[config.mk]
export PLATFORM = ihp-sg13g2
export DESIGN_NAME = fetch_stage
export DESIGN_NICKNAME = d
export VERILOG_FILES = /design/src/rtl/fetch_stage.sv
export SDC_FILE = /design/constraint.sdc
export NUM_CORES = 1
export LEC_CHECK = 0
export BUFFER_PORTS_ARGS = -buffer_cell sg13g2_buf_2
export CORE_ASPECT_RATIO = 0.8
export CORE_MARGIN = 22
export CORE_UTILIZATION = 42
export CTS_BUF_LIST = sg13g2_buf_16
export DETAILED_ROUTE_END_ITERATION = 8
export PLACE_DENSITY = 0.71
export SLEW_MARGIN = 20
export SYNTH_ARGS = -nofsm -noshare
export SYNTH_HDL_FRONTEND = slang
export SYNTH_SLANG_ARGS = --single-unit
[constraint.sdc]
create_clock -name clk -period 1.32 [get_ports clk]
set_input_delay 0.264 -clock clk [delete_from_list [all_inputs] [get_ports clk]]
set_output_delay 0.264 -clock clk [all_outputs]
set_load 0.02 [all_outputs]
[src/rtl/fetch_stage.sv]
// Instruction-fetch stage: owns the PC, addresses instruction memory and
// captures the returned word into the IF/ID register, with stall and redirect.
module fetch_stage #(
  parameter logic [31:0] RESET_PC  = 32'h0000_0000,
  parameter logic [31:0] NOP_INSTR = 32'h0000_0013
) (
  input  logic        clk,
  input  logic        rst_n,
  input  logic        stall,
  input  logic        branch_taken,
  input  logic [31:0] branch_target,
  output logic [31:0] pc_out,
  input  logic [31:0] instr_in,
  output logic [31:0] ifid_pc,
  output logic [31:0] ifid_instr,
  output logic        ifid_valid,
  output logic        misalign_err,
  output logic [31:0] fetch_count
);

  localparam logic [31:0] RESET_PC_WORD = RESET_PC & 32'hFFFF_FFFC;

  typedef enum logic [1:0] {
    ACT_ADVANCE,
    ACT_HOLD,
    ACT_REDIRECT
  } action_t;

  action_t     action;
  logic [31:0] pc_q, pc_d;
  logic [31:0] ifid_pc_q, ifid_pc_d;
  logic [31:0] ifid_instr_q, ifid_instr_d;
  logic        ifid_valid_q, ifid_valid_d;
  logic        misalign_q, misalign_d;
  logic [31:0] count_q, count_d;

  // Redirect outranks stall so a taken branch is never lost behind a hazard.
  always_comb begin
    if (branch_taken)
      action = ACT_REDIRECT;
    else if (stall)
      action = ACT_HOLD;
    else
      action = ACT_ADVANCE;
  end

  always_comb begin
    pc_d         = pc_q;
    ifid_pc_d    = ifid_pc_q;
    ifid_instr_d = ifid_instr_q;
    ifid_valid_d = ifid_valid_q;
    misalign_d   = 1'b0;
    count_d      = count_q;
    unique case (action)
      ACT_REDIRECT: begin
        pc_d         = {branch_target[31:2], 2'b00};
        ifid_pc_d    = '0;
        ifid_instr_d = NOP_INSTR;
        ifid_valid_d = 1'b0;
        misalign_d   = (branch_target[1:0] != 2'b00);
      end
      ACT_HOLD: begin
      end
      ACT_ADVANCE: begin
        pc_d         = pc_q + 32'd4;
        ifid_pc_d    = pc_q;
        ifid_instr_d = instr_in;
        ifid_valid_d = 1'b1;
        count_d      = count_q + 32'd1;
      end
      default: begin
      end
    endcase
  end

  always_ff @(posedge clk or negedge rst_n) begin
    if (!rst_n) begin
      pc_q         <= RESET_PC_WORD;
      ifid_pc_q    <= '0;
      ifid_instr_q <= NOP_INSTR;
      ifid_valid_q <= 1'b0;
      misalign_q   <= 1'b0;
      count_q      <= '0;
    end else begin
      pc_q         <= pc_d;
      ifid_pc_q    <= ifid_pc_d;
      ifid_instr_q <= ifid_instr_d;
      ifid_valid_q <= ifid_valid_d;
      misalign_q   <= misalign_d;
      count_q      <= count_d;
    end
  end

  assign pc_out       = pc_q;
  assign ifid_pc      = ifid_pc_q;
  assign ifid_instr   = ifid_instr_q;
  assign ifid_valid   = ifid_valid_q;
  assign misalign_err = misalign_q;
  assign fetch_count  = count_q;

endmodule

# Yosys cells after proc, flatten, opt, wreduce, memory -nomap -nowiden

Index checks and enable logic that the tools add are counted.

Latch bits: 0
Input bits: 68
Memories: 0
Logic and storage cells: 19
Memory bits (read-only): 0
Flip-flop bits (word level): 130
Output and inout port bits: 130
RAM bits: 0

$mul: 0
Bitwise operators: 0
Equal/unequal tests: 1
Shift operators: 0
$lt $le $gt $ge: 0
Div/mod/pow operators: 0
Reductions and logical operators: 3
Mux-type cells: 7
Add/sub/neg operators: 2

Operators with widths:

| kind                                           | count |
|---|---|
| case mux 32 bit (2 select lines)               | 3 |
| adder 32 x 1 -> 32 bit (second input constant) | 1 |
| adder 32 x 3 -> 32 bit (second input constant) | 1 |
| nonzero test 2 bit                             | 2 |
| equality test 2 bit (second input constant)    | 1 |
| logical NOT 2 bit                              | 1 |
| 2-to-1 mux 1 bit                               | 2 |
| 2-to-1 mux 2 bit                               | 1 |
| case mux 1 bit (2 select lines)                | 1 |

# Logic depth before layout (Yosys ltp)

Gate-level depths: netlist of run 1.

Word-level depth: 4
Depth in mapped cells: 9
Depth with buffers taken out: 5

# Least setup slack after synthesis of run 1

OpenSTA, ideal clock, no wires.

Path type: input to register
Start point: in branch_taken
End point: reg count_q[28], in the netlist fetch_count[28]
Stages on the path: 8
Path buffers: 3
Slack: -76 ps
Arrival time: 1,271 ps
Cells stage by stage: buf_8 > or2_1 > nor4_2 > nand4_1 > buf_4 > buf_16 > nor3_2 > xor2_1

Word-level cells in the longest chain between the ends: 2

Ends and longest elaborated chain:

| item                 | RTL line | text |
|---|---|---|
| start, declared      | 10       | `input logic branch_taken,` |
| 2-to-1 mux 2 bit     | 39       | `if (branch_taken)` |
| logical NOT 2 bit    | 54       | `unique case (action)` |
| end signal, assigned | 90       | `count_q <= count_d;` |
| end, declared        | 35       | `logic [31:0] count_q, count_d;` |

Every way passes these cells.
A chain may end at the register's enable or synchronous reset.

# Worst setup path in the final report of run 1

Start point: reg pc_q[3], in the netlist pc_out[3]
End point: reg pc_q[16], in the netlist pc_out[16]

Word-level cells in the longest chain between the ends: 2

Ends and longest elaborated chain:

| item                             | RTL line | text |
|---|---|---|
| start, declared                  | 30       | `logic [31:0] pc_q, pc_d;` |
| start signal, assigned           | 85       | `pc_q <= pc_d;` |
| adder 32 x 3 -> 32 bit           | 65       | `pc_d = pc_q + 32'd4;` |
| case mux 32 bit (2 select lines) | 54       |  |

Every way passes these cells.

==> run metrics, run 1 <==
critical path type=flip-flop to flip-flop; area leader, netlist=dfrbpq_1; Max Cap Viol=0; Seq/Total Area, Yosys=57.8%; Fill cells=1,265; # setup viols final=0; design area=0.0152 sq mm; CTS tree=done; warnings from Yosys=1; total wire length=24,800 microns; DRC errors left=0; IO Count=198; Max Freq=798 MHz; maximum vdd drop=29.7 mV; first-pass GRT wire length=36,700 microns; slowest CP cell=dfrbpq_2; Metal2 wire length=13,300 microns; max-fanout violation count=1; area of the mapped netlist=0.0107 sq mm; clock buffer count from CTS=49; Die Height=187 microns; critical path peak fanout=5; largest stage delay on the critical path=0.20 ns; RSZ-0062 raised after global routing=true; main flop type after synthesis=dfrbpq_1; top post-synthesis cells by count=126 x dfrbpq_1, 101 x nand2_1, 63 x a21oi_1, 58 x nand2b_1, 41 x xnor2_1; Yosys cell types=29; Total GRT Usage=7.88%; Avg Synthesized Cell Area=17.9 sq um; Die Span X=222 microns; Tcrit/Tclk final=94.9%; CP most frequent cell=buf_2; most numerous cell in the Yosys netlist=dfrbpq_1; Metal3 Use GR=13.1%; Metal4 routed WL=189 microns; crit path launch type=flip-flop; RD Place Congestion=0.541; initial antenna violation count=0; P_leak=734 nW; Final Max Tran Viols=0; critical path arrival=1.40 ns; Routed Antenna Nets=0; worst hold path class=primary input to flip-flop; post-synthesis mux area share=0.509%; GR Util Metal2=19.1%; failing checks=max-fanout violations; vias in the first global route=5,231; Seq. cell area=0.00619 sq mm; H-Tree Depth=5; Clk Latency, worst-skew pair=0.28 ns; busiest layer in global routing=Metal2; pwr dens=902 mW/mm^2; root buffer cell=buf_16; worst hold slack=0.147 ns; Worst-Margin Slew=0.273 ns; worst path required time=1.47 ns; Port Buf Inserts=193; area of the core=0.0249 sq mm; relative slew slack=89.1%; largest net degree at the start of global routing=17; Multi-input gate area=0.00403 sq mm; Via Count=4,974; DRT iter0 DRCs=172; Final Hold Fails=0; Metal4 Resource Use GR=0%; Inserted Diodes=0; clock buffer depth=3; routed wl Metal3=11,300 microns; clock period minus worst slack=1.25 ns; Final #Nets=977; wire per inst=27.3 microns; post-layout util=61.0%; run status=complete, but fails checks; CP bufs+invs=2; largest family of logic cells by synthesized area=simple AND/OR/NAND/NOR gates; layout overhead on the synthesized area=42.1%; total congestion overflow=0; CP Cell Sequence=nand4_1 -> buf_2 -> nor4_2 -> buf_2 -> nand3_1 -> xor2_1 -> o21ai_1; Die ar.=0.0415 sq mm; Well-Tap Cells=0; Post-Synthesis Cells=598; clk sinks=126; vias per cell=5.47; layout cell share with drive strength beyond 1=31.1%; post-synth top area share=57.8%; DP Area=0.0129 sq mm; complex-gate fraction of the synthesized area=7.88%; row count=37; Pre-Repair DR Iteration Count=4; hpwl dp=19,800 microns; dominant cells by area after synthesis=dfrbpq_1 58%, nand2_1 6.9%, xnor2_1 5.6%; clock skew=0.00308 ns; Seq cells post-synth=126; critical path's top delay family=simple AND/OR/NAND/NOR gates; initial core utilization=42.9%; CP endpoint kind=flip-flop; Clock transition at path regs=0.02 ns; post-synthesis simple-gate area fraction=21.0%; CTS hold repair buffers=0; xor/xnor share of the synthesized area=8.15%
path summary, 6_finish.rpt:
path	start	endpoint	slack, ns	cells past startpoint
max	pc_out[3]	pc_out[16]	0.07	7
min	branch_target[27]	pc_out[27]	0.15	3
max reg2reg	pc_out[3]	pc_out[16]	0.07	7
min reg2reg	fetch_count[31]	fetch_count[31]	0.27	1
max in group asynchronous	rst_n	ifid_pc[26]	0.62	3
min in group asynchronous	rst_n	ifid_instr[27]	0.32	2
cell type report:
type                       count  share of cell area, %
sequential                   126                   40.7
multi-input combinational    408                   26.5
timing repair buffer         301                   17.1
clock buffer                  49                   14.6
inverter                      19                  0.681
tie                            4                  0.191
clock inverter                 2                 0.0717
cell usage in the layout, fill, tap and decap left out:
master / n
a21o_1: 2
a21oi_1: 63
and2_1: 3
and3_1: 4
and4_1: 4
and4_2: 1
buf_1: 87
buf_16: 49
buf_2: 210
buf_4: 3
buf_8: 1
dfrbpq_1: 118
dfrbpq_2: 8
inv_1: 21
mux2_1: 3
nand2_1: 101
nand2b_1: 58
nand3_1: 16
nand4_1: 11
nor2_1: 22
nor2b_1: 3
nor3_1: 13
nor3_2: 5
nor4_1: 2
nor4_2: 6
o21ai_1: 27
or2_1: 2
or4_1: 2
tielo: 4
xnor2_1: 41
xor2_1: 19
worst register-to-register path, stage by stage (launching register included):
cell and delay (ns):
dfrbpq_2 0.20, nand4_1 0.18, buf_2 0.14, nor4_2 0.17
buf_2 0.13, nand3_1 0.10, xor2_1 0.12, o21ai_1 0.08
state kept, by name, summed over array words and instances (netlist names):
register      count
misalign_err      1
ifid_valid        1
fetch_count      32
pc_out           30
ifid_pc          30
ifid_instr       32
per-stage QoR:
stage                     TNS [ns]  power [mW]  instances  setup slack, ns
after floorplan            -0.0165        6.16        601         -0.00616
after global placement      -0.100        6.64        849          -0.0373
after detailed placement    -0.244        6.66        849          -0.0460
after CTS                        0        13.8        900           0.0118
after global routing       -0.0146        14.1        909         -0.00474
final                            0        13.7        909           0.0672
logic make-up (layout without fill, tap and decap cells):
| kind of cell | Yosys count | after routing |
|---|---|---|
| AOI/OAI and AO/OA | 92 | 92 |
| buffers and inverters | 63 | 371 |
| DFF | 126 | 126 |
| muxes | 3 | 3 |
| other | 1 | 4 |
| xor gates and xnor gates | 60 | 60 |
| and+or+nand+nor | 253 | 253 |
timing repair:
action,in CTS,in global routing
endpoints found under the setup margin,0,24
setup buffers,0,9
gates resized for setup,0,12
report_power, final:
part	internal [mW]	switching [mW]
sequential	5.51	0.155
combinational	0.411	0.561
clock	5.37	1.69
layer usage:
layer,share of wire (%),vias up
Metal5,0,-
Metal4,0.76,0
Metal3,46,32
Metal2,54,2257
Metal1,-,2685
Power figures use the tool's default switching activity.
==> inputs of run 2 (changes only) <==
Settings changed: GPL_TIMING_DRIVEN from default to 0, REMOVE_ABC_BUFFERS from default to 1, SETUP_SLACK_MARGIN from default to 0.1.
==> run metrics, run 2 (synthesis gave the netlist of run 1 again) <==
run status=complete, but fails checks; failing checks=max-fanout violations; design area=0.0158 sq mm; Max Freq=782 MHz; clk sinks=126; clock buffer depth=3; Inserted Diodes=0; Final Max Tran Viols=0; Die Height=187 microns; largest stage delay on the critical path=0.18 ns; Die Span X=222 microns; Final #Nets=995; CTS tree=done; clock period minus worst slack=1.28 ns; Pre-Repair DR Iteration Count=4; slowest CP cell=nor4_2; Max Cap Viol=0; clock skew=0.00337 ns; vias in the first global route=5,404; Port Buf Inserts=193; DRT iter0 DRCs=252; crit path launch type=primary input; total wire length=26,700 microns; wire per inst=28.8 microns; clock buffer count from CTS=49; critical path's top delay family=buffers and inverters; Final Hold Fails=0; CP Launch Point=stall; reg2reg end=fetch_count[22]; RD Place Congestion=0.552; worst path required time=1.47 ns; Die ar.=0.0415 sq mm; Reg2Reg Setup Slack=0.06 ns; largest net degree at the start of global routing=17; Tcrit/Tclk final=96.8%; hold path depth=3; H-Tree Depth=5; Clk Latency, worst-skew pair=0.28 ns; # setup viols final=0; row count=37; Total GRT Usage=8.50%; RSZ-0062 raised after global routing=true; Via Count=5,124; critical path arrival=1.43 ns; P_leak=714 nW; Worst Hold End=pc_out[3]; root buffer cell=buf_16; critical path peak fanout=8; vias per cell=5.53; Multi-input gate area=0.00416 sq mm; Register-to-Register Path Depth=8; Clock transition at path regs=0.02 ns; IO Count=198; most frequent cells in the layout=202 x buf_2, 110 x dfrbpq_1, 99 x buf_1, 96 x nand2_1, 63 x a21oi_1; layout overhead on the synthesized area=47.7%; first-pass GRT wire length=39,500 microns; Hold Path Origin=branch_target[3]; Worst-Margin Slew=0.283 ns; Fill cells=1,211; DRC errors left=0; RR Startpoint=fetch_count[8]; final setup TNS=0 ns; post-place setup slack=-0.903 ns; CP endpoint kind=flip-flop; Routed Antenna Nets=0; CTS hold repair buffers=0; DP Area=0.0126 sq mm; CP most frequent cell=buf_16; pwr dens=875 mW/mm^2; max-fanout violation count=1; Seq. cell area=0.00620 sq mm; CP bufs+invs=7; total congestion overflow=0; initial antenna violation count=0; hpwl dp=19,900 microns; commonest non-fill, non-tap cell in the layout=buf_2; Well-Tap Cells=0; worst hold path class=primary input to flip-flop; relative slew slack=88.7%; critical path type=primary input to flip-flop; initial core utilization=42.9%; final worst setup slack=0.0420 ns; layout cell share with drive strength beyond 1=34.7%; CP Cell Sequence=buf_16 -> buf_16 -> buf_16 -> buf_16 -> or2_1 -> nor4_2 -> nand4_1 -> buf_2 -> buf_8 -> buf_1 -> nor2_2 -> xnor2_1; area of the core=0.0249 sq mm; maximum vdd drop=10.1 mV
## run 2: changes by cell type in the layout (fill, tap and decap cells not counted), moves of 5 or more
cell	previous run	this run
buf_8	1	9
dfrbpq_1	118	110
nor2_1	22	15
buf_1	87	99
buf_16	49	54
buf_2	210	202
nand2_2	0	5
nand2_1	101	96
nor2_2	0	7
dfrbpq_2	8	16
nor3_1	13	4
nor3_2	5	14
## run 2: per-layer routing
metal   up-vias  part of all wire (%)  global-route usage [%]  routed length [microns]
Metal2     2338                    56                    21.7                    14800
Metal3       63                    43                    13.3                    11500
Metal1     2723                     -                       -                        -
Metal5        -                     0                       0                        0
Metal4        0                   1.4                       0                      361
## run 2: worst max path at each step
stage                     depth (start not counted)               to  slack [ns]
after global placement                            6  fetch_count[29]       -1.73
final                                            12  fetch_count[22]        0.04
after global routing                             12  fetch_count[22]       -0.03
after detailed placement                         10  fetch_count[31]       -0.90
after floorplan                                   5  fetch_count[30]       -0.50
after CTS                                         7  fetch_count[30]        0.06
## run 2: worst reg2reg max path, stage delays in order (launching register included)
cell	delay, ns
dfrbpq_1	0.21
and3_1	0.14
and4_1	0.21
nand4_1	0.12
buf_2	0.13
buf_8	0.10
buf_1	0.08
nor2_2	0.06
xnor2_1	0.09
## run 2: per-stage QoR
step / util, % / std cells / power (mW) / hold WS, ns
after floorplan: - / 557 / 6.08 / 0.282
after global placement: 48.4 / 750 / 6.59 / 0.265
after detailed placement: 50.5 / 822 / 6.62 / 0.276
after CTS: 62.0 / 902 / 13.8 / 0.123
after global routing: 63.4 / 927 / 14.2 / 0.127
final: 63.4 / 927 / 13.8 / 0.150
## run 2: what timing repair did
item / in CTS / in global routing
pin swaps: 26 / 35
resized for setup: 58 / 37
endpoints found under the setup margin: 49 / 47
setup buffers: 30 / 25
## run 2: final cells by class
cell class	instances	area share, %
sequential	126	39.3
timing repair buffer	319	19.3
clock inverter	2	0.0690
inverter	19	0.655
multi-input combinational	408	26.4
clock buffer	49	14.1
tie	4	0.184
## run 2: where the power goes
part / total (mW) / switching [mW] / internal (mW)
Combinational: 1.06 / 0.592 / 0.464
Clock: 7.09 / 1.72 / 5.37
Sequential: 5.67 / 0.151 / 5.52
